This design was run with modified .lib files in place of the original ASAP7 PDK's. Gate delays, capacitances and power were changed (see the excerpt below), so these are not the results of the original ASAP7. The PDK's .lef, .gds and wire RC files are unchanged.

File: src/rtl/bcd_serial_adder_ctrl.sv
// Packed-BCD adder that reuses one digit slice, LSD first.
// One digit per cycle; result and flags held until next start.
module bcd_serial_adder_ctrl #(
    parameter int DIGITS = 4,
    parameter int IDXW   = (DIGITS > 1) ? $clog2(DIGITS) : 1
) (
    input  logic                  clk,
    input  logic                  rst,
    input  logic                  start,
    input  logic [4*DIGITS-1:0]   a,
    input  logic [4*DIGITS-1:0]   b,
    input  logic                  cin,
    output logic                  busy,
    output logic                  done,
    output logic [4*DIGITS-1:0]   sum,
    output logic                  cout,
    output logic                  err
);

    localparam int W = 4 * DIGITS;
    localparam logic [IDXW-1:0] LAST = IDXW'(DIGITS - 1);

    typedef enum logic [1:0] {
        IDLE,
        ADD,
        DONE
    } state_t;

    state_t          state_q;
    logic [W-1:0]    a_q;
    logic [W-1:0]    b_q;
    logic [W-1:0]    sum_q;
    logic [IDXW-1:0] idx_q;
    logic            carry_q;
    logic            cout_q;
    logic            err_q;
    logic            busy_q;
    logic            done_q;

    logic [3:0] slice_a;
    logic [3:0] slice_b;
    logic [4:0] slice_t;
    logic [3:0] slice_dig;
    logic       slice_cy;
    logic       bad_in;

    always_comb begin
        slice_a = '0;
        slice_b = '0;
        for (int i = 0; i < DIGITS; i++) begin
            if (idx_q == IDXW'(i)) begin
                slice_a = a_q[4*i +: 4];
                slice_b = b_q[4*i +: 4];
            end
        end
    end

    // Decimal correction: add 6 and keep low nibble when t exceeds 9.
    always_comb begin
        slice_t = {1'b0, slice_a} + {1'b0, slice_b} + {4'b0, carry_q};
        if (slice_t > 5'd9) begin
            slice_dig = slice_t[3:0] + 4'd6;
            slice_cy  = 1'b1;
        end else begin
            slice_dig = slice_t[3:0];
            slice_cy  = 1'b0;
        end
    end

    always_comb begin
        bad_in = 1'b0;
        for (int i = 0; i < DIGITS; i++) begin
            if (a[4*i +: 4] > 4'd9 || b[4*i +: 4] > 4'd9) begin
                bad_in = 1'b1;
            end
        end
    end

    always_ff @(posedge clk) begin
        if (rst) begin
            state_q <= IDLE;
            a_q     <= '0;
            b_q     <= '0;
            sum_q   <= '0;
            idx_q   <= '0;
            carry_q <= 1'b0;
            cout_q  <= 1'b0;
            err_q   <= 1'b0;
            busy_q  <= 1'b0;
            done_q  <= 1'b0;
        end else begin
            case (state_q)
                IDLE: begin
                    done_q <= 1'b0;
                    if (start) begin
                        a_q     <= a;
                        b_q     <= b;
                        carry_q <= cin;
                        idx_q   <= '0;
                        sum_q   <= '0;
                        cout_q  <= 1'b0;
                        err_q   <= bad_in;
                        busy_q  <= 1'b1;
                        state_q <= ADD;
                    end
                end
                ADD: begin
                    for (int i = 0; i < DIGITS; i++) begin
                        if (idx_q == IDXW'(i)) begin
                            sum_q[4*i +: 4] <= slice_dig;
                        end
                    end
                    carry_q <= slice_cy;
                    idx_q   <= idx_q + IDXW'(1);
                    if (idx_q == LAST) begin
                        cout_q  <= slice_cy;
                        busy_q  <= 1'b0;
                        done_q  <= 1'b1;
                        state_q <= DONE;
                    end
                end
                DONE: begin
                    done_q  <= 1'b0;
                    state_q <= IDLE;
                end
                default: begin
                    busy_q  <= 1'b0;
                    done_q  <= 1'b0;
                    state_q <= IDLE;
                end
            endcase
        end
    end

    assign busy = busy_q;
    assign done = done_q;
    assign sum  = sum_q;
    assign cout = cout_q;
    assign err  = err_q;

endmodule

File: config.mk
export PLATFORM = asap7
export DESIGN_NAME = bcd_serial_adder_ctrl
export DESIGN_NICKNAME = d
export VERILOG_FILES = /design/src/rtl/bcd_serial_adder_ctrl.sv
export SDC_FILE = /design/constraint.sdc
export NUM_CORES = 1
export LEC_CHECK = 0
export BUFFER_PORTS_ARGS = -buffer_cell BUFx2_ASAP7_75t_R
export CORE_ASPECT_RATIO = 0.8
export CORE_UTILIZATION = 62
export CORNER = WC
export DETAILED_ROUTE_END_ITERATION = 8
export PLACE_DENSITY = 0.87
export SLEW_MARGIN = 20
export SYNTH_ARGS = -nofsm -noshare
export SYNTH_HDL_FRONTEND = slang
export SYNTH_SLANG_ARGS = --single-unit
export WC_NLDM_LIB_FILES = /design/modified/asap7sc7p5t_AO_RVT_SS_nldm_211120.lib /design/modified/asap7sc7p5t_INVBUF_RVT_SS_nldm_220122.lib /design/modified/asap7sc7p5t_OA_RVT_SS_nldm_211120.lib /design/modified/asap7sc7p5t_SIMPLE_RVT_SS_nldm_211120.lib /design/modified/asap7sc7p5t_SEQ_RVT_SS_nldm_220123.lib
File: constraint.sdc
# times in ps, capacitances in fF
create_clock -name clk -period 2800 [get_ports clk]
set_clock_uncertainty 5 [all_clocks]
set_input_delay 560 -clock clk [delete_from_list [all_inputs] [get_ports clk]]
set_output_delay 560 -clock clk [all_outputs]
set_load 3 [all_outputs]
File: asap7_excerpts/config.mk
# Some lines of asap7/config.mk
# The design's config.mk overrides what is set with ?=.
export DONT_USE_CELLS          = *x1p*_ASAP7* *xp*_ASAP7*
export DONT_USE_CELLS          += SDF* ICG*
export PLACE_DENSITY ?= 0.60
export MIN_ROUTING_LAYER       ?= M2
export MIN_CLK_ROUTING_LAYER   ?= M4
export MAX_ROUTING_LAYER       ?= M7
File: asap7_excerpts/tech.lef
# Some lines of asap7/lef/asap7_tech_1x_201209.lef
LAYER M1
  TYPE ROUTING ;
  DIRECTION VERTICAL ;
  PITCH 0.036 ;
  WIDTH 0.018 ;
END M1
LAYER M2
  TYPE ROUTING ;
  DIRECTION HORIZONTAL ;
  WIDTH 0.018 ;
  PITCH 0.045 0.036 ;
END M2
LAYER M3
  TYPE ROUTING ;
  DIRECTION VERTICAL ;
  PITCH 0.036 ;
  WIDTH 0.018 ;
END M3
LAYER M4
  TYPE ROUTING ;
  DIRECTION HORIZONTAL ;
  PITCH 0.048 ;
  WIDTH 0.024 ;
END M4
LAYER M5
  TYPE ROUTING ;
  DIRECTION VERTICAL ;
  PITCH 0.048 ;
  WIDTH 0.024 ;
END M5
LAYER M6
  TYPE ROUTING ;
  DIRECTION HORIZONTAL ;
  PITCH 0.064 ;
  WIDTH 0.032 ;
END M6
LAYER M7
  TYPE ROUTING ;
  DIRECTION VERTICAL ;
  PITCH 0.064 ;
  WIDTH 0.032 ;
  TYPE ROUTING ;
  DIRECTION VERTICAL ;
END M7
# Some lines of asap7/lef/asap7sc7p5t_28_R_1x_220121a.lef
SITE asap7sc7p5t
  CLASS CORE ;
  SIZE 0.054 BY 0.270 ;
END asap7sc7p5t
File: asap7_excerpts/setRC.tcl
# Some lines of asap7/setRC.tcl
# Resistance in kohm and capacitance in fF, per um of wire. Final timing uses extracted values instead.
set_layer_rc -layer M2 -resistance 4.62311E-02 -capacitance 1.84542E-01
set_layer_rc -layer M3 -resistance 3.63251E-02 -capacitance 1.53955E-01
set_layer_rc -layer M4 -resistance 2.03083E-02 -capacitance 1.89434E-01
set_layer_rc -layer M5 -resistance 1.93005E-02 -capacitance 1.71593E-01
set_layer_rc -layer M6 -resistance 1.18619E-02 -capacitance 1.76146E-01
set_layer_rc -layer M7 -resistance 1.25311E-02 -capacitance 1.47030E-01
set_wire_rc -signal -resistance 3.23151E-02 -capacitance 1.73323E-01
set_wire_rc -clock -resistance 5.13971E-02 -capacitance 1.44549E-01
File: asap7_excerpts/modified/cells.lib
/* Modified .lib (not the original ASAP7 values) */
/* Excerpt of the modified library that the flow read. Cells: for some kinds of gate, the type with
   the most instances after synthesis. It also covers part of the worst setup path after layout.
   Delay tables are given for some arcs of that path, cut to the rows and columns near its slews and
   loads. Where several tables fit an arc's edges, the slowest sets its delay; tables that set no
   delay on this path are left out. Further tables are examples, with their first few index points
   only. All files have the units and conditions of the first. Everything else is left out. */
/* /design/modified/asap7sc7p5t_AO_RVT_SS_nldm_211120.lib (modified) */
library (asap7sc7p5t_AO_RVT_SS_nldm_211120) {
  delay_model : table_lookup;
  capacitive_load_unit (1,ff);
  leakage_power_unit : "1pW";
  time_unit : "1ps";
  voltage_unit : "1V";
  input_threshold_pct_fall : 50;
  input_threshold_pct_rise : 50;
  nom_voltage : 0.63;
  output_threshold_pct_fall : 50;
  output_threshold_pct_rise : 50;
  slew_lower_threshold_pct_fall : 10;
  slew_lower_threshold_pct_rise : 10;
  slew_upper_threshold_pct_fall : 90;
  slew_upper_threshold_pct_rise : 90;
  lu_table_template (delay_template_7x7_x1) {
    variable_1 : input_net_transition;
    variable_2 : total_output_net_capacitance;
  }
  cell (AO21x1_ASAP7_75t_R) {
    area : 0.08748;
    leakage_power () {
      value : 2600.78;
    }
    pin (Y) {
      direction : output;
      function : "(A1 * A2) + (B)";
    }
    pin (A1) {
      direction : input;
      capacitance : 0.632842;
    }
    pin (A2) {
      direction : input;
      capacitance : 0.64975;
    }
    pin (B) {
      direction : input;
      capacitance : 0.650843;
    }
  }
  cell (AO221x1_ASAP7_75t_R) {
    area : 0.1458;
    pin (Y) {
      direction : output;
      function : "(A1 * A2) + (B1 * B2) + (C)";
      timing () {
        related_pin : "C";
        timing_sense : positive_unate;
        timing_type : combinational;
        when : "(A1 * !A2 * B1 * !B2)";
        cell_fall (delay_template_7x7_x1) {
          index_1 ("5, 10, 20, 40");
          index_2 ("1.44, 2.88, 5.76");
          values ( \
            "80.1133, 94.5683, 119.42", \
            "82.0723, 96.5677, 121.411", \
            "85.595, 100.115, 124.998", \
            "92.6982, 107.208, 132.1" \
          );
        }
      }
    }
    pin (A1) {
      direction : input;
      capacitance : 0.537701;
    }
    pin (A2) {
      direction : input;
      capacitance : 0.497742;
    }
    pin (B1) {
      direction : input;
      capacitance : 0.594897;
    }
    pin (B2) {
      direction : input;
      capacitance : 0.554805;
    }
    pin (C) {
      direction : input;
      capacitance : 0.550911;
    }
  }
}
/* /design/modified/asap7sc7p5t_INVBUF_RVT_SS_nldm_220122.lib (modified) */
library (asap7sc7p5t_INVBUF_RVT_SS_nldm_211120) {
  lu_table_template (delay_template_7x7_x1) {
    variable_1 : input_net_transition;
    variable_2 : total_output_net_capacitance;
  }
  power_lut_template (power_template_7x7_x1) {
    variable_1 : input_transition_time;
    variable_2 : total_output_net_capacitance;
  }
  cell (BUFx2_ASAP7_75t_R) {
    area : 0.0729;
    leakage_power () {
      value : 3300.33;
    }
    pin (Y) {
      direction : output;
      function : "A";
      timing () {
        related_pin : "A";
        timing_sense : positive_unate;
        timing_type : combinational;
        cell_rise (delay_template_7x7_x1) {
          index_1 ("20, 40, 80, 160, 320");
          index_2 ("1.44, 2.88, 5.76, 11.52, 23.04");
          values ( \
            "48.4331, 56.976, 72.6406, 102.919, 162.86", \
            "59.4572, 68.0334, 83.7125, 113.855, 173.811", \
            "75.9675, 84.7851, 100.67, 131.024, 190.784", \
            "98.7079, 108.065, 124.07, 154.608, 214.355", \
            "129.34, 139.919, 156.882, 187.016, 246.815" \
          );
        }
      }
      internal_power () {
        related_pin : "A";
        rise_power (power_template_7x7_x1) {
          index_1 ("5, 10");
          index_2 ("1.44, 2.88, 5.76");
          values ( \
            "0.168429, 0.1761, 0.182104", \
            "0.1661, 0.173515, 0.179582" \
          );
        }
      }
    }
    pin (A) {
      direction : input;
      capacitance : 0.612865;
    }
  }
  cell (INVx1_ASAP7_75t_R) {
    area : 0.04374;
    leakage_power () {
      value : 1244.6;
    }
    pin (Y) {
      direction : output;
      function : "!A";
      timing () {
        related_pin : "A";
        timing_sense : negative_unate;
        timing_type : combinational;
        cell_fall (delay_template_7x7_x1) {
          index_1 ("20, 40, 80");
          index_2 ("0.72, 1.44, 2.88");
          values ( \
            "21.0477, 27.2759, 38.3287", \
            "28.3814, 37.1829, 50.4402", \
            "38.2749, 50.9627, 69.5639" \
          );
        }
      }
    }
    pin (A) {
      direction : input;
      capacitance : 0.54404;
    }
  }
}
/* /design/modified/asap7sc7p5t_OA_RVT_SS_nldm_211120.lib (modified) */
library (asap7sc7p5t_OA_RVT_SS_nldm_211120) {
  lu_table_template (delay_template_7x7_x1) {
    variable_1 : input_net_transition;
    variable_2 : total_output_net_capacitance;
  }
  power_lut_template (power_template_7x7_x1) {
    variable_1 : input_transition_time;
    variable_2 : total_output_net_capacitance;
  }
  cell (OA211x2_ASAP7_75t_R) {
    area : 0.11664;
    leakage_power () {
      value : 4646.57;
    }
    pin (Y) {
      direction : output;
      function : "(A1 * B * C) + (A2 * B * C)";
      internal_power () {
        related_pin : "C";
        when : "(!A1 * A2 * B)";
        rise_power (power_template_7x7_x1) {
          index_1 ("5, 10, 20");
          index_2 ("1.44, 2.88");
          values ( \
            "0.229284, 0.235293", \
            "0.228206, 0.234232", \
            "0.226308, 0.232813" \
          );
        }
      }
    }
    pin (A1) {
      direction : input;
      capacitance : 0.443468;
    }
    pin (A2) {
      direction : input;
      capacitance : 0.471775;
    }
    pin (B) {
      direction : input;
      capacitance : 0.357643;
    }
    pin (C) {
      direction : input;
      capacitance : 0.367653;
    }
  }
  cell (OA21x2_ASAP7_75t_R) {
    area : 0.10206;
    pin (Y) {
      direction : output;
      function : "(A1 * B) + (A2 * B)";
      timing () {
        related_pin : "B";
        timing_sense : positive_unate;
        timing_type : combinational;
        when : "(A1 * !A2)";
        cell_fall (delay_template_7x7_x1) {
          index_1 ("20, 40");
          index_2 ("1.44, 2.88");
          values ( \
            "30.0766, 34.5227", \
            "36.9451, 41.4334" \
          );
        }
      }
    }
    pin (A1) {
      direction : input;
      capacitance : 0.502745;
    }
    pin (A2) {
      direction : input;
      capacitance : 0.532066;
    }
    pin (B) {
      direction : input;
      capacitance : 0.520976;
    }
  }
}
/* /design/modified/asap7sc7p5t_SIMPLE_RVT_SS_nldm_211120.lib (modified) */
library (asap7sc7p5t_SIMPLE_RVT_SS_nldm_211120) {
  lu_table_template (delay_template_7x7_x1) {
    variable_1 : input_net_transition;
    variable_2 : total_output_net_capacitance;
  }
  cell (AND2x2_ASAP7_75t_R) {
    area : 0.08748;
    leakage_power () {
      value : 5736.49;
    }
    pin (Y) {
      direction : output;
      function : "(A * B)";
      timing () {
        related_pin : "A";
        timing_sense : positive_unate;
        timing_type : combinational;
        cell_fall (delay_template_7x7_x1) {
          index_1 ("20, 40, 80");
          index_2 ("1.44, 2.88");
          values ( \
            "43.2803, 49.1723", \
            "52.4661, 58.336", \
            "67.5058, 73.6669" \
          );
        }
      }
    }
    pin (A) {
      direction : input;
      capacitance : 0.528045;
    }
    pin (B) {
      direction : input;
      capacitance : 0.578658;
    }
  }
  cell (FAx1_ASAP7_75t_R) {
    area : 0.20412;
    leakage_power () {
      value : 7501.32;
    }
    pin (CON) {
      direction : output;
      function : "(!A * !B) + (!A * !CI) + (!B * !CI)";
      timing () {
        related_pin : "CI";
        timing_sense : negative_unate;
        timing_type : combinational;
        when : "(A * !B)";
        cell_fall (delay_template_7x7_x1) {
          index_1 ("80, 160");
          index_2 ("2.88, 5.76");
          values ( \
            "78.7346, 109.603", \
            "105.189, 143.05" \
          );
        }
      }
    }
    pin (SN) {
      direction : output;
      function : "(A * B * !CI) + (A * !B * CI) + (!A * B * CI) + (!A * !B * !CI)";
    }
    pin (A) {
      direction : input;
      capacitance : 1.34514;
    }
    pin (B) {
      direction : input;
      capacitance : 1.47182;
    }
    pin (CI) {
      direction : input;
      capacitance : 1.11688;
    }
  }
  cell (NAND2x1_ASAP7_75t_R) {
    area : 0.08748;
    leakage_power () {
      value : 2376.37;
    }
    pin (Y) {
      direction : output;
      function : "(!A) + (!B)";
      timing () {
        related_pin : "A";
        timing_sense : negative_unate;
        timing_type : combinational;
        cell_rise (delay_template_7x7_x1) {
          index_1 ("5, 10, 20");
          index_2 ("0.72, 1.44, 2.88");
          values ( \
            "21.4366, 28.2339, 41.542", \
            "23.7912, 30.6469, 44.0102", \
            "28.8575, 35.6715, 49.0353" \
          );
        }
      }
    }
    pin (A) {
      direction : input;
      capacitance : 1.03589;
    }
    pin (B) {
      direction : input;
      capacitance : 1.03538;
    }
  }
  cell (NOR2x1_ASAP7_75t_R) {
    area : 0.08748;
    leakage_power () {
      value : 2339.88;
    }
    pin (Y) {
      direction : output;
      function : "(!A * !B)";
      timing () {
        related_pin : "A";
        timing_sense : negative_unate;
        timing_type : combinational;
        cell_fall (delay_template_7x7_x1) {
          index_1 ("160, 320");
          index_2 ("0.72, 1.44");
          values ( \
            "47.1311, 56.169", \
            "66.5265, 78.7489" \
          );
        }
      }
    }
    pin (A) {
      direction : input;
      capacitance : 1.12825;
    }
    pin (B) {
      direction : input;
      capacitance : 1.14678;
    }
  }
  cell (OR2x2_ASAP7_75t_R) {
    area : 0.08748;
    leakage_power () {
      value : 3318.5;
    }
    pin (Y) {
      direction : output;
      function : "(A) + (B)";
      timing () {
        related_pin : "A";
        timing_sense : positive_unate;
        timing_type : combinational;
        cell_rise (delay_template_7x7_x1) {
          index_1 ("5, 10");
          index_2 ("1.44, 2.88");
          values ( \
            "36.3114, 43.6975", \
            "38.9327, 46.3118" \
          );
        }
      }
    }
    pin (A) {
      direction : input;
      capacitance : 0.491955;
    }
    pin (B) {
      direction : input;
      capacitance : 0.506294;
    }
  }
}
/* /design/modified/asap7sc7p5t_SEQ_RVT_SS_nldm_220123.lib (modified) */
library (asap7sc7p5t_SEQ_RVT_SS_nldm_220123) {
  lu_table_template (delay_template_7x7) {
    variable_1 : input_net_transition;
    variable_2 : total_output_net_capacitance;
  }
  power_lut_template (passive_power_template_7x1) {
    variable_1 : input_transition_time;
  }
  cell (DFFHQNx1_ASAP7_75t_R) {
    area : 0.2916;
    leakage_power () {
      value : 8216.91;
    }
    pin (QN) {
      direction : output;
      function : "IQN";
    }
    pin (CLK) {
      direction : input;
      capacitance : 0.473436;
      internal_power () {
        when : "(!D * !QN)";
        fall_power (passive_power_template_7x1) {
          index_1 ("5, 10, 20");
          values ( \
            "0.577667, 0.574975, 0.569731" \
          );
        }
      }
    }
    pin (D) {
      direction : input;
      capacitance : 0.55621;
    }
    ff (IQN,IQNN) {
      clocked_on : "CLK";
      next_state : "!D";
    }
  }
  cell (DFFHQNx2_ASAP7_75t_R) {
    area : 0.30618;
    pin (QN) {
      direction : output;
      function : "IQN";
      timing () {
        related_pin : "CLK";
        timing_sense : non_unate;
        timing_type : rising_edge;
        cell_rise (delay_template_7x7) {
          index_1 ("20, 40, 80");
          index_2 ("2.88, 5.76, 11.52");
          values ( \
            "123.774, 142.418, 172.557", \
            "132.809, 151.462, 181.592", \
            "146.69, 165.338, 195.473" \
          );
        }
      }
    }
    pin (CLK) {
      direction : input;
      capacitance : 0.47506;
    }
    pin (D) {
      direction : input;
      capacitance : 0.556585;
    }
    ff (IQN,IQNN) {
      clocked_on : "CLK";
      next_state : "!D";
    }
  }
}
The following results are with the modified .lib, not the original.
Use of the excerpt's cells after synthesis
Cells by type
  BUFx2: count 61, area 4.447 µm²
  DFFHQNx1: count 57, area 16.621 µm²
  OA211x2: count 48, area 5.599 µm²
  AO21x1: count 43, area 3.762 µm²
  NAND2x1: count 41, area 3.587 µm²
  INVx1: count 39, area 1.706 µm²
  OA21x2: count 20, area 2.041 µm²
  AND2x2: count 14, area 1.225 µm²
  NOR2x1: count 7, area 0.612 µm²
  OR2x2: count 4, area 0.350 µm²
  FAx1: count 3, area 0.612 µm²
  AO221x1: count 1, area 0.146 µm²
  other types (19): count 45, area 5.132 µm²
  total: count 383, area 45.840 µm²

Slew, load and delay along the final worst setup path
With extracted wires. A load is pins plus wire; the timer also models wire resistance, so a delay can differ from the table's value at that load.
Launch
  kind: register to register
  launch clock arrival: 169.5 ps
Arc by arc
  DFFHQNx2: arc CLK->QN, edge in and out rise->rise, wire delay to the input 0.0 ps, input slew 71.3 ps, output load 10.47 fF, cell delay 185.9 ps, output arrival 355.4 ps
  BUFx2: arc A->Y, edge in and out rise->rise, wire delay to the input 0.5 ps, input slew 135.9 ps, output load 15.31 fF, cell delay 165.7 ps, output arrival 521.6 ps
  NOR2x1: arc A->Y, edge in and out rise->fall, wire delay to the input 3.0 ps, input slew 195.7 ps, output load 0.75 fF, cell delay 51.9 ps, output arrival 576.6 ps
  AO21x1: arc B->Y, edge in and out fall->fall, wire delay to the input 0.1 ps, input slew 51.4 ps, output load 0.74 fF, cell delay 66.6 ps, output arrival 643.3 ps
  AO21x1: arc A2->Y, edge in and out fall->fall, wire delay to the input 0.1 ps, input slew 30.4 ps, output load 1.51 fF, cell delay 65.0 ps, output arrival 708.3 ps
  FAx1: arc B->CON, edge in and out fall->rise, wire delay to the input 0.0 ps, input slew 42.0 ps, output load 1.82 fF, cell delay 68.2 ps, output arrival 776.6 ps
  FAx1: arc CI->CON, edge in and out rise->fall, wire delay to the input 0.1 ps, input slew 101.8 ps, output load 5.57 fF, cell delay 116.3 ps, output arrival 893.0 ps
  FAx1: arc CON->SN, edge in and out fall->rise, wire delay to the input 0.0 ps, input slew 160.5 ps, output load 1.43 fF, cell delay 73.4 ps, output arrival 966.4 ps
  BUFx2: arc A->Y, edge in and out rise->rise, wire delay to the input 0.1 ps, input slew 110.5 ps, output load 2.43 fF, cell delay 90.8 ps, output arrival 1057.3 ps
  BUFx2: arc A->Y, edge in and out rise->rise, wire delay to the input 0.3 ps, input slew 43.4 ps, output load 2.35 fF, cell delay 66.1 ps, output arrival 1123.7 ps
  INVx1: arc A->Y, edge in and out rise->fall, wire delay to the input 0.4 ps, input slew 38.5 ps, output load 1.42 fF, cell delay 36.1 ps, output arrival 1160.2 ps
  AND2x2: arc A->Y, edge in and out fall->fall, wire delay to the input 0.1 ps, input slew 37.6 ps, output load 1.33 fF, cell delay 50.9 ps, output arrival 1211.2 ps
  AND2x2: arc B->Y, edge in and out fall->fall, wire delay to the input 0.1 ps, input slew 26.8 ps, output load 1.31 fF, cell delay 44.3 ps, output arrival 1255.6 ps
  OA21x2: arc B->Y, edge in and out fall->fall, wire delay to the input 0.1 ps, input slew 20.8 ps, output load 0.70 fF, cell delay 28.0 ps, output arrival 1283.7 ps
  AO221x1: arc C->Y, edge in and out fall->fall, wire delay to the input 0.1 ps, input slew 14.0 ps, output load 3.08 fF, cell delay 99.5 ps, output arrival 1383.3 ps
  AO21x1: arc A2->Y, edge in and out fall->fall, wire delay to the input 0.5 ps, input slew 71.0 ps, output load 0.72 fF, cell delay 71.2 ps, output arrival 1455.0 ps
At the end point
  arrival time: 1455.0 ps
  data required time: 2972.7 ps
  setup slack: 1517.6 ps

The following results are with the modified .lib, not the original.
==> run metrics <==
Post-Synthesis Cell Area=45.8 sq um; placed wire-length estimate=617 microns; # DRC=0; Final Setup Violations=0; clock power share=26.7%; total power=0.0668 mW; WS Path Type=register to register; I/O Buffers=55; mean routed wirelength per cell=1.83 microns; Setup TNS Final=0 ps; drt first pass iters=4; Worst R2R Start=idx_q[0]; Cells after Synth=383; GR Util All Layers=9.09%; Cell variety after synth=31; M3 WL=373 microns; # rows=28; CTS root buf=BUFx2; reg2reg setup slack=1518 ps; design area=49.0 sq um; sw power=0.0163 mW; Synth-to-Final Area Change=6.90%; number of instances in the placed design=435; Worst path slowest cell=FAx1; cts bufs inserted=9; I/O pin count=56; wl on M2=332 microns; Die H=9.69 microns; clock tree sinks=57; WHS Endpoint=sum[12]; register area share after synthesis=36.3%; Hold Crit Start=sum[12]; WP buf/inv=4; grt ovf=0; post-route ant nets=0; Hold Crit Depth=1; post-CTS setup buffers=0; RSZ-0062 raised after global routing=false; pre-CTS setup slack=1559 ps; Final Cycle Share=45.8%; Antenna diodes=0; dpl cell area=47.0 sq um; vias per inst=7.17; cts hold-fix bufs=0; Mapped Avg Cell Area=0.120 sq um; fin cells=453; H-tree lvl count=3; clock slew at reported path FFs=77 ps; Min-Delay Path Class=register to register; overall routed net length=830 microns; via count=3248; layout cell share with drive strength beyond 1=43.8%; syn nets=422; CTS tree=done; CP required=2973 ps; Leak=1220 nW; Logic pwr share=30.9%; insertion delay to the later sink of the worst-skew pair=174 ps; count of pins over their slew limit=0; Tmin final=1282 ps; Die Footprint=113 sq um; Fmax=780 MHz; Slew @ Worst Pin=231 ps; setup ws final=1518 ps; Compound-Gate Fraction of Synth Area=29.7%; number of global-route vias before repair=2960; M4 routed WL=90 microns; post-synthesis xor/xnor area fraction=0%; Fin. Hold Viols=0; Startpoint Class=register; yosys warns=1; crit-path leading delay family=buffers and inverters; die extent in x=11.6 microns; adder-cell share of the synthesized area=1.91%; MaxCap Viol Count=0; cells on worst reg2reg path=14; Crit path largest cell delay=190 ps; CP Capture Type=register; Worst VDD drop=0.456 mV; placer's final routability congestion estimate=0.560; post_cts resized=0; largest net degree at the start of global routing=48; Iteration-0 DRC Markers=74; Yosys reg bits=57; sequential power share=42.4%; relative slew slack=27.7%; Net count, final=431; first-pass GRT wire length=1340 microns; crit path DAT=1455 ps; power per cell area=1360 nW/um^2; Sw Share=24.5%; outcome=completed; Hold WS=90.6 ps; post-synthesis simple-gate area fraction=17.5%; crit-path cells=BUFx2 -> NOR2x1 -> AO21x1 -> AO21x1 -> FAx1 -> FAx1 -> BUFx2 -> BUFx2 -> INVx1 -> AND2x2 -> AND2x2 -> OA21x2 -> AO221x1 -> AO21x1; Power Internal=0.0492 mW; crit-path max FO=19; Initial Util=63.4%; r2r endpoint=sum[11]; Clock Path Buffers=2; largest family of logic cells by synthesized area=compound AO/OA/AOI/OAI gates; core box area=72.3 sq um; post-layout util=67.8%
cell usage after synthesis:
cell	instances	area, sq um
BUFx2	61	4.45
AO33x2	1	0.146
DFFHQNx1	57	16.6
NAND3x1	1	0.160
NOR3x1	1	0.160
AO32x1	4	0.467
OR3x1	2	0.175
OA21x2	20	2.04
NAND2x1	41	3.59
AND4x2	1	0.117
MAJx2	2	0.262
OR2x2	4	0.350
OA31x2	1	0.219
AO221x1	1	0.146
AOI21x1	5	0.583
AO21x1	43	3.76
AO21x2	1	0.102
AOI211x1	1	0.175
INVx3	2	0.146
OR5x1	1	0.117
INVx1	39	1.71
NOR2x2	1	0.146
OAI21x1	2	0.233
AND2x2	14	1.22
OR4x1	3	0.306
NOR2x1	7	0.612
AND3x1	12	1.05
BUFx6f	3	0.437
FAx1	3	0.612
OA211x2	48	5.60
AO22x1	1	0.131
power groups by stage:
| stage | Clock [mW] | Sequential [mW] | Combinational, mW |
|---|---|---|---|
| after global routing | 0.0186 | 0.0284 | 0.0213 |
| after global placement | 0 | 0.0293 | 0.0199 |
| after detailed placement | 0 | 0.0293 | 0.0201 |
| after floorplan | 0 | 0.0290 | 0.0193 |
| after CTS | 0.0179 | 0.0283 | 0.0202 |
| final | 0.0178 | 0.0283 | 0.0206 |
worst register-to-register path: stages, from the launching register on:
cell	delay (ps)
DFFHQNx2	186
BUFx2	166
NOR2x1	55
AO21x1	67
AO21x1	65
FAx1	68
FAx1	190
BUFx2	91
BUFx2	66
INVx1	36
AND2x2	51
AND2x2	44
OA21x2	28
AO221x1	100
AO21x1	72
sequential cells by signal (all words and copies together), names as in the netlist:
signal and flops:
b_q 16, sum 16, carry_q 1, busy 1, idx_q 2, state_q 2
a_q 16, err 1, cout 1, done 1
worst max path at each step:
stage / slack [ps] / to / start / cells past startpoint
6_report: 1518 / sum[11] / idx_q[0] / 14
5_1_grt: 1473 / sum[3] / idx_q[0] / 14
4_1_cts: 1543 / sum[11] / idx_q[0] / 11
3_5_place_dp: 1559 / sum[11] / idx_q[0] / 11
3_3_place_gp: 1591 / sum[11] / idx_q[0] / 12
2_1_floorplan: 1554 / sum[15] / idx_q[0] / 15
layout make-up:
class                   count  area, sq um
multi-input cells         221         22.5
clock inverters             1       0.0437
flip-flops and latches     57         16.6
inverters                  41         1.88
clock buffers              15         1.76
fillers                   369         23.3
well taps                  56         1.63
repair buffers             62         4.56
cells in the final DEF, fill, tap and decap left out, drive strengths merged, types with 3 or more instances in the layout:
cell / count
NAND2: 41
NOR2: 8
AO32: 4
INV: 42
BUF: 77
AOI21: 5
OR2: 4
DFFHQN: 57
OA211: 48
OR4: 3
OA21: 20
FA: 3
AND2: 14
AND3: 12
AO21: 44
layer usage:
metal / GRT usage (%) / part of all wire, % / up-vias
M2: 21.0 / 40 / 1710
M4: 3.54 / 11 / 41
M3: 16.7 / 45 / 217
M1: - / - / 1280
M5: 3.45 / 4.0 / 0
M6: 0 / 0 / 0
M7: 0 / 0 / -
cells by family (layout without fill, tap and decap cells):
family	after synthesis	count (layout)
buf+inv	105	119
flops	57	57
compound gates	128	128
fa+ha+maj	5	5
simple gates	88	88
Power figures use the tool's default switching activity.
